`src/rtl/cpu_multicycle_if.sv`:
```
// Instruction/data memory bus of cpu_multicycle: two independent req/ready channels.
// master = core side, slave = memory side.
interface cpu_multicycle_if #(
    parameter int DATA_W = 16,
    parameter int ADDR_W = 12
);
    logic              imem_req;
    logic [ADDR_W-1:0] imem_addr;
    logic [15:0]       imem_rdata;
    logic              imem_ready;

    logic              dmem_req;
    logic              dmem_we;
    logic [ADDR_W-1:0] dmem_addr;
    logic [DATA_W-1:0] dmem_wdata;
    logic [DATA_W-1:0] dmem_rdata;
    logic              dmem_ready;

    modport master (
        output imem_req, imem_addr,
        input  imem_rdata, imem_ready,
        output dmem_req, dmem_we, dmem_addr, dmem_wdata,
        input  dmem_rdata, dmem_ready
    );

    modport slave (
        input  imem_req, imem_addr,
        output imem_rdata, imem_ready,
        input  dmem_req, dmem_we, dmem_addr, dmem_wdata,
        output dmem_rdata, dmem_ready
    );
endinterface

```
`src/rtl/cpu_multicycle.sv`:
```
// Multi-cycle 16-bit-instruction core, FSM FETCH/EXEC/MEM/HALT with req/ready memories.
// Optional feature: define CPU_SUB_EN to decode opcode D as SUB (otherwise NOP).
module cpu_multicycle #(
    parameter int                 DATA_W   = 16,
    parameter int                 ADDR_W   = 12,
    parameter logic [ADDR_W-1:0]  RESET_PC = '0
) (
    input  logic                  clock,
    input  logic                  reset,
    cpu_multicycle_if.master      bus,
    output logic [ADDR_W-1:0]     pc,
    output logic                  halted,
    output logic                  retire
);

    typedef enum logic [1:0] {
        S_FETCH = 2'd0,
        S_EXEC  = 2'd1,
        S_MEM   = 2'd2,
        S_HALT  = 2'd3
    } state_e;

    localparam logic [3:0] OP_ADD  = 4'h1;
    localparam logic [3:0] OP_ADDI = 4'h2;
    localparam logic [3:0] OP_AND  = 4'h3;
    localparam logic [3:0] OP_ANDI = 4'h4;
    localparam logic [3:0] OP_LD   = 4'h5;
    localparam logic [3:0] OP_ST   = 4'h6;
    localparam logic [3:0] OP_CMP  = 4'h7;
    localparam logic [3:0] OP_JMP  = 4'h8;
    localparam logic [3:0] OP_JZ   = 4'h9;
    localparam logic [3:0] OP_JNZ  = 4'hA;
    localparam logic [3:0] OP_JC   = 4'hB;
    localparam logic [3:0] OP_JNC  = 4'hC;
`ifdef CPU_SUB_EN
    localparam logic [3:0] OP_SUB  = 4'hD;
`endif
    localparam logic [3:0] OP_HALT = 4'hF;

    state_e            state_q, state_d;
    logic [ADDR_W-1:0] pc_q, pc_d;
    logic [15:0]       instr_q, instr_d;
    logic              zf_q, zf_d;
    logic              cf_q, cf_d;
    logic              retire_q;
    logic [DATA_W-1:0] regs_q [16];

    logic              commit;
    logic              rf_we;
    logic [DATA_W-1:0] rf_wdata;
    logic              imem_req_c;
    logic              dmem_req_c;

    logic [3:0]        op, rd, rs1, rs2;
    logic [DATA_W-1:0] opa, opb, opd, imm;
    logic [ADDR_W-1:0] pc_inc, pc_br;

    assign op     = instr_q[15:12];
    assign rd     = instr_q[11:8];
    assign rs1    = instr_q[7:4];
    assign rs2    = instr_q[3:0];
    assign opa    = regs_q[rs1];
    assign opb    = regs_q[rs2];
    assign opd    = regs_q[rd];
    assign imm    = DATA_W'(instr_q[3:0]);
    assign pc_inc = pc_q + ADDR_W'(1);
    // Branch offset is zero-extended and the sum wraps at 2^ADDR_W.
    assign pc_br  = pc_q + ADDR_W'(instr_q[11:0]);

    always_ff @(posedge clock) begin
        if (reset) begin
            state_q  <= S_FETCH;
            pc_q     <= RESET_PC;
            zf_q     <= 1'b0;
            cf_q     <= 1'b0;
            retire_q <= 1'b0;
            for (int i = 0; i < 16; i++) begin
                regs_q[i] <= '0;
            end
        end else begin
            state_q  <= state_d;
            pc_q     <= pc_d;
            zf_q     <= zf_d;
            cf_q     <= cf_d;
            retire_q <= commit;
            if (rf_we) begin
                regs_q[rd] <= rf_wdata;
            end
        end
    end

    always_ff @(posedge clock) begin
        instr_q <= instr_d;
    end

    always_comb begin
        state_d    = state_q;
        pc_d       = pc_q;
        instr_d    = instr_q;
        zf_d       = zf_q;
        cf_d       = cf_q;
        commit     = 1'b0;
        rf_we      = 1'b0;
        rf_wdata   = '0;
        imem_req_c = 1'b0;
        dmem_req_c = 1'b0;

        unique case (state_q)
            S_FETCH: begin
                imem_req_c = 1'b1;
                if (bus.imem_ready) begin
                    instr_d = bus.imem_rdata;
                    state_d = S_EXEC;
                end
            end

            S_EXEC: begin
                state_d = S_FETCH;
                commit  = 1'b1;
                pc_d    = pc_inc;
                case (op)
                    OP_ADD: begin
                        rf_we    = 1'b1;
                        rf_wdata = opa + opb;
                    end
                    OP_ADDI: begin
                        rf_we    = 1'b1;
                        rf_wdata = opa + imm;
                    end
                    OP_AND: begin
                        rf_we    = 1'b1;
                        rf_wdata = opa & opb;
                    end
                    OP_ANDI: begin
                        rf_we    = 1'b1;
                        rf_wdata = opa & imm;
                    end
                    OP_LD, OP_ST: begin
                        state_d = S_MEM;
                        commit  = 1'b0;
                        pc_d    = pc_q;
                    end
                    OP_CMP: begin
                        zf_d = (opa == opb);
                        cf_d = (opa < opb);
                    end
`ifdef CPU_SUB_EN
                    OP_SUB: begin
                        rf_we    = 1'b1;
                        rf_wdata = opa - opb;
                        zf_d     = (opa == opb);
                        cf_d     = (opa < opb);
                    end
`endif
                    OP_JMP: pc_d = pc_br;
                    OP_JZ:  if (zf_q)  pc_d = pc_br;
                    OP_JNZ: if (!zf_q) pc_d = pc_br;
                    OP_JC:  if (cf_q)  pc_d = pc_br;
                    OP_JNC: if (!cf_q) pc_d = pc_br;
                    OP_HALT: state_d = S_HALT;
                    default: ;
                endcase
            end

            S_MEM: begin
                dmem_req_c = 1'b1;
                if (bus.dmem_ready) begin
                    if (op == OP_LD) begin
                        rf_we    = 1'b1;
                        rf_wdata = bus.dmem_rdata;
                    end
                    commit  = 1'b1;
                    pc_d    = pc_inc;
                    state_d = S_FETCH;
                end
            end

            S_HALT: ;

            default: state_d = S_FETCH;
        endcase
    end

    // Requests are masked while reset is held so an aborted access drops immediately.
    assign bus.imem_req   = imem_req_c & ~reset;
    assign bus.imem_addr  = pc_q;
    assign bus.dmem_req   = dmem_req_c & ~reset;
    assign bus.dmem_we    = dmem_req_c & ~reset & (op == OP_ST);
    assign bus.dmem_addr  = ADDR_W'(instr_q[7:0]);
    assign bus.dmem_wdata = opd;

    assign pc     = pc_q;
    assign halted = (state_q == S_HALT);
    assign retire = retire_q;

endmodule

```
`src/flat_wrapper.sv`:
```
// flat-port wrapper written by rule: the top's interface ports become plain ports
module cpu_multicycle_flat 
#(
    parameter int                 DATA_W   = 16,
    parameter int                 ADDR_W   = 12,
    parameter logic [ADDR_W-1:0]  RESET_PC = '0
)
  (clock, reset, pc, halted, retire, bus_imem_req, bus_imem_addr, bus_imem_rdata, bus_imem_ready, bus_dmem_req, bus_dmem_we, bus_dmem_addr, bus_dmem_wdata, bus_dmem_rdata, bus_dmem_ready);
  cpu_multicycle_if #(.DATA_W(DATA_W), .ADDR_W(ADDR_W)) bus_i ();
  input  logic clock;
  input  logic reset;
  output logic [ADDR_W-1:0] pc;
  output logic halted;
  output logic retire;
  output wire logic [$bits(bus_i.imem_req)-1:0] bus_imem_req;
  output wire logic [$bits(bus_i.imem_addr)-1:0] bus_imem_addr;
  input wire logic [$bits(bus_i.imem_rdata)-1:0] bus_imem_rdata;
  input wire logic [$bits(bus_i.imem_ready)-1:0] bus_imem_ready;
  output wire logic [$bits(bus_i.dmem_req)-1:0] bus_dmem_req;
  output wire logic [$bits(bus_i.dmem_we)-1:0] bus_dmem_we;
  output wire logic [$bits(bus_i.dmem_addr)-1:0] bus_dmem_addr;
  output wire logic [$bits(bus_i.dmem_wdata)-1:0] bus_dmem_wdata;
  input wire logic [$bits(bus_i.dmem_rdata)-1:0] bus_dmem_rdata;
  input wire logic [$bits(bus_i.dmem_ready)-1:0] bus_dmem_ready;
  assign bus_imem_req = bus_i.imem_req;
  assign bus_imem_addr = bus_i.imem_addr;
  assign bus_i.imem_rdata = bus_imem_rdata;
  assign bus_i.imem_ready = bus_imem_ready;
  assign bus_dmem_req = bus_i.dmem_req;
  assign bus_dmem_we = bus_i.dmem_we;
  assign bus_dmem_addr = bus_i.dmem_addr;
  assign bus_dmem_wdata = bus_i.dmem_wdata;
  assign bus_i.dmem_rdata = bus_dmem_rdata;
  assign bus_i.dmem_ready = bus_dmem_ready;
  cpu_multicycle #(.DATA_W(DATA_W), .ADDR_W(ADDR_W), .RESET_PC(RESET_PC)) u_core (.clock(clock), .reset(reset), .bus(bus_i), .pc(pc), .halted(halted), .retire(retire));
endmodule
```
`config.mk`:
```
export PLATFORM = ihp-sg13g2
export DESIGN_NAME = cpu_multicycle_flat
export DESIGN_NICKNAME = d
export VERILOG_FILES = /design/src/rtl/cpu_multicycle_if.sv /design/src/rtl/cpu_multicycle.sv /design/src/flat_wrapper.sv
export SDC_FILE = /design/constraint.sdc
export NUM_CORES = 1
export LEC_CHECK = 0
export ABC_AREA = 1
export BUFFER_PORTS_ARGS = -buffer_cell sg13g2_buf_4
export CORE_AREA = 20 20 332 335
export CTS_CLUSTER_SIZE = 6
export DETAILED_ROUTE_END_ITERATION = 8
export DIE_AREA = 0 0 352 355
export GPL_TIMING_DRIVEN = 0
export SKIP_CTS_REPAIR_TIMING = 1
export SLEW_MARGIN = 20
export SYNTH_ARGS = -nofsm -noshare
export SYNTH_HDL_FRONTEND = slang
export SYNTH_SLANG_ARGS = --single-unit
```
`constraint.sdc`:
```
create_clock -name clock -period 3.6 [get_ports clock]
set_input_delay 0.72 -clock clock [delete_from_list [all_inputs] [get_ports clock]]
set_output_delay 0.72 -clock clock [all_outputs]
set_load 0.005 [all_outputs]
```
* Word level (Yosys, flattened, before mapping)
Memories as Yosys holds them, arrays and structs flattened. A register that Yosys moved wholly into a read port is not among the register bits.
Index checks and enable logic that the tools add are counted.
** Word-level totals
- Bits in registers :: 33
- Latch bits :: 0
- RAM bits :: 256
- Bits in read-only memories :: 0
- Output and inout bits :: 57
- Word-level logic and storage cells :: 83
- Memories kept :: 1
** Cells by class
- $add $sub $neg :: 4
- $mul :: 0
- Divide/modulo/power cells :: 0
- Order comparisons :: 1
- Equality and inequality tests :: 20
- Shifts and indexed selects :: 0
- Mux-type cells :: 35
- Bitwise operators :: 6
- Reductions and logical operators :: 10
** Memories
- u_core.regs_q :: words 16, bits a word 16, read ports 3, clocked after Yosys merged registers in 3, wr ports 16, RTL line cpu_multicycle.sv:46 : logic [DATA_W-1:0] regs_q [16];
** Operators with widths (count)
- case mux 12 bit (6 select lines) :: 1
- case mux 16 bit (4 select lines) :: 1
- two-way mux 12 bit :: 5
- two-way mux 16 bit :: 3
- case mux 16 bit (2 select lines) :: 1
- == test 4 bit, second input constant :: 6
- case mux 12 bit (2 select lines) :: 1
- adder 16 bit :: 1
- adder 16 x 4 -> 16 bit :: 1
- AND 16 bit :: 1
- AND 16 x 4 -> 16 bit :: 1
- == test 16 bit :: 1
- == test 4 x 3 -> 1 bit, second input constant :: 4
- < comparator 16 bit :: 1
- two-way mux 4 bit :: 4
- OR reduction 16 bit :: 1
- two-way mux 1 bit :: 13
- adder 12 x 1 -> 12 bit, second input constant :: 1
- adder 12 bit :: 1
- == test 4 x 2 -> 1 bit, second input constant :: 2
- != test 2 bit, second input constant :: 3
- case mux 2 bit (3 select lines) :: 1
- AND reduction 3 bit :: 2
- == test 2 bit, second input constant :: 2
- other kinds (13) :: 18

* Logic depth before layout (Yosys ltp)
Gate-level depths: netlist of run 1.
- Depth in word-level cells :: 9
- Mapped depth :: 36
- Depth with buffers taken out :: 32

* Worst setup path after synthesis of run 1
Ideal clock, no wire load.
- Path kind :: register to register
- Start point :: reg with a tool-made name
- End point :: mem u_core.regs_q[7][15]
- Setup time :: 0.117 ns
- Data arrival time :: 2.392 ns
- Path slack :: 1.091 ns
- Cell stages (with the launch flop) :: 29
- Buffers on the path :: 13
- Period minus slack after synthesis :: 2.509 ns
- Path through :: dfrbpq_1 > buf_16 > buf_8 > buf_16 > buf_4 > buf_8 > buf_4 > buf_4 > buf_8 > buf_4 > buf_4 > a21oi_1 > o21ai_1 > a21oi_1 > a21oi_1 > o21ai_1 > buf_2 > xor2_1 > a21oi_1 > nand2_1 > nand2_2 > nand3_1 > nand2_2 > nand2_2 > nand2_2 > buf_8 > buf_16 > nand2_2 > nand2_2
** RTL lines (RTL line)
- end: declaration :: cpu_multicycle.sv:46

==> results of run 1 <==
## synth_stat cells (5+ instances only)
library cell / number
nor2b_1: 20
nand2b_1: 35
buf_1: 211
nand3b_1: 33
nor2_1: 87
nand3_1: 371
a21o_1: 8
a221oi_1: 13
a21oi_1: 340
nand2_1: 691
dfrbpq_1: 301
buf_16: 14
buf_2: 30
xor2_1: 11
inv_1: 233
nor3_1: 13
nand2_2: 54
a22oi_1: 27
buf_4: 32
and2_1: 11
a21oi_2: 6
xnor2_1: 9
and3_1: 5
o21ai_1: 512
buf_8: 32
## stage by stage
stage / TNS (ns) / hold WS (ns) / worst slack, ns / utilization
after global routing: -0.319 / 0.296 / -0.0384 / 0.503
after global placement: 0 / 0.278 / 0.463 / 0.445
after CTS: -150.42 / 0.289 / -1.50 / 0.492
after floorplan: 0 / 0.268 / 1.09 / -
after detailed placement: -146.20 / 0.281 / -1.46 / 0.462
final: 0 / 0.286 / 0.108 / 0.503
## worst max path at each step
stage               startpoint                    end  slack [ns]  depth (start not counted)
floorplan             register   u_core.regs_q[7][15]        1.09                         28
global placement      register  u_core.regs_q[11][15]        0.46                         29
detailed placement    register  u_core.regs_q[15][15]       -1.46                         36
CTS                   register  u_core.regs_q[15][15]       -1.50                         37
global route          register            u_core.cf_q       -0.04                         32
finish                register   u_core.regs_q[2][13]        0.11                         26
## power breakdown
| group | internal (mW) | total, mW | switching (mW) |
|---|---|---|---|
| Clock | 2.62 | 3.87 | 1.24 |
| Sequential | 4.63 | 4.67 | 0.0410 |
| Combinational | 1.45 | 3.96 | 2.52 |
| Total | 8.69 | 12.5 | 3.80 |
## layout make-up
| cell class | instances | area share |
|---|---|---|
| multi-input combinational | 2264 | 0.408 |
| sequential | 301 | 0.304 |
| buffer | 318 | 0.0768 |
| timing repair buffer | 325 | 0.0755 |
| clock buffer | 65 | 0.0607 |
| tie | 305 | 0.0456 |
| inverter | 241 | 0.0291 |
| clock inverter | 2 | 0.000336 |
## flip-flops by register name, summed over array words and instances, names as in the netlist, named ones only
| signal | count |
|---|---|
| u_core.regs_q | 256 |
| u_core.cf_q | 1 |
| u_core.state_q | 2 |
| u_core.bus.imem_addr | 12 |
| u_core.zf_q | 1 |
| u_core.retire | 1 |
| u_core.instr_q | 16 |
## routing by layer
layer   wire (um)  up-vias  track usage
Metal3      69800     2041        0.266
Metal2      56400    11600        0.309
Metal5       2560        -      0.00458
Metal4      22000      191       0.0370
Metal1          -    11700            -
## cell usage in the layout, fill, tap and decap left out, drive strengths merged, types with 24 or more instances in the layout
cell    Yosys  routed
a21oi     346     346
a22oi      27      27
buf       319     708
dfrbpq    301     301
inv       241     243
nand2     745     745
nand2b     36      36
nand3     371     371
nand3b     33      33
nor2       91      91
nor2b      24      24
o21ai     512     512
tiehi       1     301
## cell families after synthesis
| kind of cell | Yosys count | share of synthesized area |
|---|---|---|
| AO/OA/AOI/OAI | 906 | 0.212 |
| XOR/XNOR | 20 | 0.00734 |
| buffers and inverters | 560 | 0.128 |
| flip-flops | 301 | 0.373 |
| multiplexers | 3 | 0.00138 |
| other | 2 | 0.000367 |
| AND/OR/NAND/NOR | 1335 | 0.277 |
## worst max-delay path, stage by stage (launching register included)
cell	delay, ns
dfrbpq_1	0.18
buf_8	0.09
buf_2	0.14
inv_1	0.10
buf_8	0.10
buf_1	0.24
buf_1	0.24
buf_1	0.20
buf_1	0.32
nand3b_1	0.15
nand3_1	0.06
nor2b_2	0.22
buf_2	0.14
nor2_2	0.06
buf_1	0.08
a21oi_1	0.09
nand2_2	0.08
nand3_1	0.06
nand2_2	0.07
buf_1	0.08
o21ai_1	0.09
nand2_1	0.06
a22oi_1	0.08
buf_4	0.15
buf_8	0.09
buf_4	0.13
o21ai_1	0.08
==> metrics.cfg, run 1 <==
[status]
status=finished, final reports clean

[yosys]
synth_area_leaders=dfrbpq_1 (37%), nand2_1 (13%), o21ai_1 (12%)
seq_area_frac_synth=0.373
synth_top_area_share=0.373
synth.avg_cell_area_um2=12.6
synthCells=3127
yosys.area.top_type=dfrbpq_1
synth.distinct_cells=37
ys_seq_elements=301
synthFlopType=dfrbpq_1
syn_area_mm2=0.0395
ys_warn_count=1

[global_route]
groute.usage.overall=0.153
grt_antenna_before_repair=0
overflow=0
grt_pass1_vias=23800
grt_max_degree=9
grt_pass1_wl_mm=206

[floorplanning]
die_y_um=355
die_area_mm2=0.125
die_w_um=352
coreArea_mm2=0.0966
fp-row-count=82
io_pins=93
nWellTaps=0
start_util=0.410

[sta]
finalSetupViolations=0
max_freq_mhz=286
drv_fanout=0
period_minus_slack_ns=3.49
report.final.slew_viol_count=0
period_share=0.970
slew_headroom=0.767
clock_skew_ns=0.0110
worst_pin_slew_ns=0.585
hold_viol=0

[finish]
stdcell_area_mm2=0.0486
drive_gt1_frac=0.117
seq_area_mm2=0.0147
nFillCells=5872
finish.net_count=3852
syn2layout_area_growth_pct=22.8
diodes=0
multi_input_area_mm2=0.0198
fin_cells=3821

[clock_tree]
cts_tree=done
clock-sinks=301
cts_buffers=60
clock_latency_ns=0.30
cts_buffer_depth=3
htree_levels=3
cts_root_buf=buf_16
clk_pin_slew_ns=0.02

[route]
drt_wl_total_mm=151
drt_first_pass_iters=5
via_count=25600
drtIter0Drc=2766
drc=0
ant_nets=0
via_per_inst=6.69
wl_per_cell_um=39.5

[placed_design]
dp_hpwl_mm=119
port_buffers=87
gp_congestion=0.569
place_area_mm2=0.0446
dp_cells=3732

[worst_hold_path]
hp-class=reg2reg
hold_end=u_core.regs_q[6][11]
hold_path_depth=2
min_from=u_core.regs_q[6][11]

[critical_path]
critical_path.endpoint_type=register
required_ns=3.75
r2r_slack_ns=0.11
rr_worst_depth=26
worstSetupPathType=reg2reg
worst-path-max-fanout=8
critical_path_arrival_ns=3.65
worstReg2RegEnd=u_core.regs_q[2][13]
critPathLaunchType=register

[pwr]
pwr_density_cell_mw_per_mm2=257
peakVddDrop_uv=6130
leakage_nw=3250
total_power_mw=12.5

[job]
cap_violations=0

(Power assumes the default switching activity.)
==> run 2: changes to the inputs <==
--- a/config.mk
+++ b/config.mk
@@ -7,11 +7,12 @@
 export LEC_CHECK = 0
 export ABC_AREA = 1
 export BUFFER_PORTS_ARGS = -buffer_cell sg13g2_buf_4
-export CORE_AREA = 20 20 332 335
+export CORE_AREA = 20 20 272 275
 export CTS_CLUSTER_SIZE = 6
 export DETAILED_ROUTE_END_ITERATION = 8
-export DIE_AREA = 0 0 352 355
+export DIE_AREA = 0 0 292 295
 export GPL_TIMING_DRIVEN = 0
+export PLACE_DENSITY = 0.82
 export SKIP_CTS_REPAIR_TIMING = 1
 export SLEW_MARGIN = 20
 export SYNTH_ARGS = -nofsm -noshare
==> constraint.sdc (replaced) <==
create_clock -name clock -period 3.6 [get_ports clock]
set_input_delay 0.18 -clock clock [delete_from_list [all_inputs] [get_ports clock]]
set_output_delay 0.18 -clock clock [all_outputs]
set_load 0.005 [all_outputs]
==> run 2 against run 1 <==
Compared with the run above:
- clock power down 6.5%
- count of clock-buffer cells in the layout unchanged
- critical path depth up 12
- core utilization up 27 points
- critical endpoint is now u_core.cf_q
==> metrics.cfg, run 2 (synthesized netlist as in run 1, its figures left out) <==
[clock_tree]
cts_buffer_depth=3
cts_tree=done
clk_pin_slew_ns=0.03
cts_buffers=60
htree_levels=3
clock-sinks=301
cts_root_buf=buf_8
clock_latency_ns=0.36

[sta]
drv_fanout=0
slew_headroom=0.793
period_share=0.986
tns_ns=0
period_minus_slack_ns=3.55
report.final.slew_viol_count=0
clock_skew_ns=0.0202
hold_viol=0
worst_pin_slew_ns=0.518
finalSetupViolations=0
max_freq_mhz=282
worst_slack_ns=0.0510

[route]
drtIter0Drc=3707
via_per_inst=7.13
ant_nets=0
wl_per_cell_um=38.1
drt_wl_total_mm=146
via_count=27400
wl_metal3_mm=58.5
wl_metal2_mm=53.0
drt_first_pass_iters=5
metal4_length_mm=30.3
drc=0

[placed_design]
dp_hpwl_mm=115
place_area_mm2=0.0446
pre_cts_ws_ns=-1.56
gp_congestion=0.584
port_buffers=87

[floorplanning]
die_y_um=295
start_util=0.630
fp-row-count=66
io_pins=93
die_area_mm2=0.0861
die_w_um=292
coreArea_mm2=0.0627
nWellTaps=0

[finish]
stdcell_area_mm2=0.0487
diodes=0
fin_util=0.776
drive_gt1_frac=0.121
final_cell_mix=nand2_1 (672), o21ai_1 (512), buf_1 (377)
largest_register_ffs=256
syn2layout_area_growth_pct=23.1
finish.net_count=3871
final_common_cell=nand2_1
regMostFlops=u_core.regs_q

[critical_path]
cp_common_cell=buf_8
critical_path.endpoint_type=register
critPathBufInv=27
worst-path-max-fanout=8
cpPeakStageDelay_ns=0.26
critical_path_arrival_ns=3.78
critPathTopFamily=buffers and inverters
cp_slowest_cell=nor4_2
required_ns=3.83
critPathLaunchType=register
worstSetupPathType=reg2reg

[status]
status=finished, final reports clean

[pwr]
leakage_nw=1220
pwr_density_cell_mw_per_mm2=253
peakVddDrop_uv=12900
total_power_mw=12.3

[global_route]
grt_max_degree=9
grt_pass1_vias=24300
overflow=0
grt_antenna_before_repair=0
grt_pass1_wl_mm=202
groute.usage.overall=0.215

[job]
cap_violations=0

[worst_hold_path]
hp-class=in2reg

[run 2: cell count changes in the layout (fill, tap and decap cells not counted), moves of 2 or more]
cell and change:
a21oi_1 -3, nand2_1 -2, buf_2 +2, a21oi_2 +3, buf_1 +3, buf_8 +19
nor2b_2 +2, nor2b_1 -2, nand2_2 +2, buf_16 -12, dlygate4sd3_1 +6
[run 2: path summary, 6_finish.rpt]
check                       start                    to  slack (ns)  cells past startpoint
max                      register           u_core.cf_q        0.05                     38
max reg2reg              register           u_core.cf_q        0.05                     38
min reg2reg  u_core.regs_q[3][10]  u_core.regs_q[3][10]        0.29                      2
min            bus_imem_rdata[10]    u_core.instr_q[10]        0.03                      3
[run 2: final cells by class]
cell class / instances / area [um2]
timing repair buffer: 343 / 3920
clock buffer: 65 / 2750
inverter: 241 / 1410
sequential: 301 / 14700
tie: 305 / 2210
clock inverter: 2 / 16.3
multi-input combinational: 2264 / 19900
fill: 2840 / 14100
buffer: 319 / 3730
[run 2: report_power, final]
| group | switching (mW) | internal, mW |
|---|---|---|
| combinational | 2.52 | 1.49 |
| sequential | 0.0404 | 4.62 |
| clock | 1.19 | 2.42 |
| total | 3.76 | 8.54 |
[run 2: tightest hold or removal path: stages]
cell and delay, ns:
buf_4 0.06, nor2_1 0.06, a21oi_1 0.04
[run 2: per-layer routing]
layer / global-route usage / part of all wire
Metal3: 0.327 / 0.40
Metal5: 0.00442 / 0.031
Metal2: 0.471 / 0.36
Metal4: 0.0822 / 0.21
[run 2: metrics by stage]
stage | instances | hold slack [ns]
4_1_cts | 3799 | -0.0155
6_report | 3840 | 0.0318
3_5_place_dp | 3732 | 0.285
2_1_floorplan | 3430 | 0.268
3_3_place_gp | 3517 | 0.280
5_1_grt | 3840 | 0.00160
==> run 3: changes to the inputs <==
--- a/config.mk
+++ b/config.mk
@@ -12,6 +12,7 @@
 export DETAILED_ROUTE_END_ITERATION = 8
 export DIE_AREA = 0 0 292 295
 export GPL_TIMING_DRIVEN = 0
+export MAX_ROUTING_LAYER = Metal4
 export PLACE_DENSITY = 0.82
 export SKIP_CTS_REPAIR_TIMING = 1
 export SLEW_MARGIN = 20
==> run 3 against run 2 <==
Compared with the run above:
- first-iteration DRC count is 12% higher
- global-route usage is 8.6 points higher
- worst setup slack better by 0.0099 ns
- combinational power is 2% higher
- cell count hardly changed
- fmax is 0.28% higher
- sequential share of layout area is 0.10 points lower
- final area is 0.34% higher
- clock power hardly changed
- hold slack better by 0.0012 ns
- count of clock-buffer cells in the layout stayed put
- critical path type unchanged
- highest routed layer is now Metal4
==> metrics.cfg, run 3 (synthesized netlist as in run 1, its figures left out) <==
[sta]
period_minus_slack_ns=3.54
slew_headroom=0.796
max_freq_mhz=283
worst_slack_ns=0.0609
clock_skew_ns=0.0188
hold_viol=0
fin_worst_hold_slack_ns=0.0330
report.final.slew_viol_count=0
worst_pin_slew_ns=0.512
tns_ns=0
drv_fanout=0
period_share=0.983
finalSetupViolations=0

[critical_path]
cp_common_cell=buf_8
cp_slowest_cell=nor4_2
critical_path.endpoint_type=register
critPathLaunchType=register
worstSetupPathType=reg2reg
cpPeakStageDelay_ns=0.25
required_ns=3.83
worst-path-max-fanout=8
critical_path_arrival_ns=3.77

[floorplanning]
start_util=0.630
die_y_um=295
coreArea_mm2=0.0627
nWellTaps=0
fp-row-count=66
io_pins=93
die_w_um=292
die_area_mm2=0.0861

[pwr]
leakage_nw=1210
p_int_mw=8.55
power.share.switching=0.309
peakVddDrop_uv=12400
p_seq_frac=0.377
p_sw_mw=3.82
pwr_density_cell_mw_per_mm2=253
clockPowerShare=0.293
comb_power_share=0.330

[finish]
final_common_cell=nand2_1
drive_gt1_frac=0.119
regMostFlops=u_core.regs_q
fin_util=0.778
diodes=0
finish.net_count=3872
final_cell_mix=nand2_1 (676), o21ai_1 (512), buf_1 (378)
largest_register_ffs=256
syn2layout_area_growth_pct=23.5

[clock_tree]
clk_pin_slew_ns=0.03
clock-sinks=301
cts_root_buf=buf_8
clock_latency_ns=0.36
cts_tree=done
cts_buffers=60
htree_levels=3
cts_buffer_depth=3

[placed_design]
dp_hpwl_mm=115
port_buffers=87
gp_congestion=0.731
pre_cts_ws_ns=-1.56

[route]
metal4_length_mm=29.6
via_per_inst=7.20
drc=0
drt_wl_total_mm=148
drtIter0Drc=4165
ant_nets=0
wl_per_cell_um=38.6
drt_first_pass_iters=7
via_count=27700
wl_metal2_mm=55.1
wl_metal3_mm=63.8

[global_route]
grt_pass1_wl_mm=205
grt_antenna_before_repair=0
overflow=0
grt_max_degree=9
grt_pass1_vias=24500
groute.usage.overall=0.302

[job]
cap_violations=0

[worst_hold_path]
hp-class=in2reg

[status]
status=finished, final reports clean

[run 3: layer usage]
| metal | global-route usage | share of wire | up-vias |
|---|---|---|---|
| Metal1 | - | - | 11700 |
| Metal4 | 0.0565 | 0.20 | 0 |
| Metal5 | - | 0 | - |
| Metal2 | 0.498 | 0.37 | 12400 |
| Metal3 | 0.340 | 0.43 | 3550 |
[run 3: metrics by stage]
| step | instance area [um2] | total power [mW] | cells |
|---|---|---|---|
| 3_3_place_gp | 43000 | 7.82 | 3517 |
| 5_1_grt | 48800 | 12.6 | 3841 |
| 6_report | 48800 | 12.4 | 3841 |
| 4_1_cts | 47300 | 11.7 | 3799 |
| 3_5_place_dp | 44600 | 8.18 | 3732 |
| 2_1_floorplan | 41700 | 6.83 | 3430 |
[run 3: final timing paths]
kind | start | end | slack (ns) | cells after the start
worst max register to register | register | u_core.cf_q | 0.06 | 37
worst min register to register | u_core.regs_q[14][6] | u_core.regs_q[14][6] | 0.29 | 2
worst min-delay path | bus_imem_rdata[10] | u_core.instr_q[10] | 0.03 | 3
worst max-delay path | register | u_core.cf_q | 0.06 | 37
[run 3: worst max-delay path, delay by kind of cell (launching register included)]
| kind | cells | cell delay, ns |
|---|---|---|
| buf+inv | 26 | 2.01 |
| flops | 1 | 0.20 |
| simple gates | 10 | 1.11 |
| compound gates | 1 | 0.06 |
[run 3: final cells by class]
cell class | count | area [um2]
Multi-Input combinational cell | 2264 | 19900
Sequential cell | 301 | 14700
Fill cell | 2815 | 13900
Timing Repair Buffer | 344 | 4050
Buffer | 319 | 3760
Clock buffer | 65 | 2750
Tie cell | 305 | 2210
Inverter | 241 | 1410
Clock inverter | 2 | 16.3
[run 3: power by group through the flow]
stage / clock [mW] / combinational, mW / sequential, mW
final: 3.62 / 4.09 / 4.66
after CTS: 3.57 / 3.50 / 4.66
after floorplan: 0 / 2.14 / 4.69
after detailed placement: 0 / 3.48 / 4.70
after global routing: 3.70 / 4.19 / 4.67
after global placement: 0 / 3.12 / 4.70
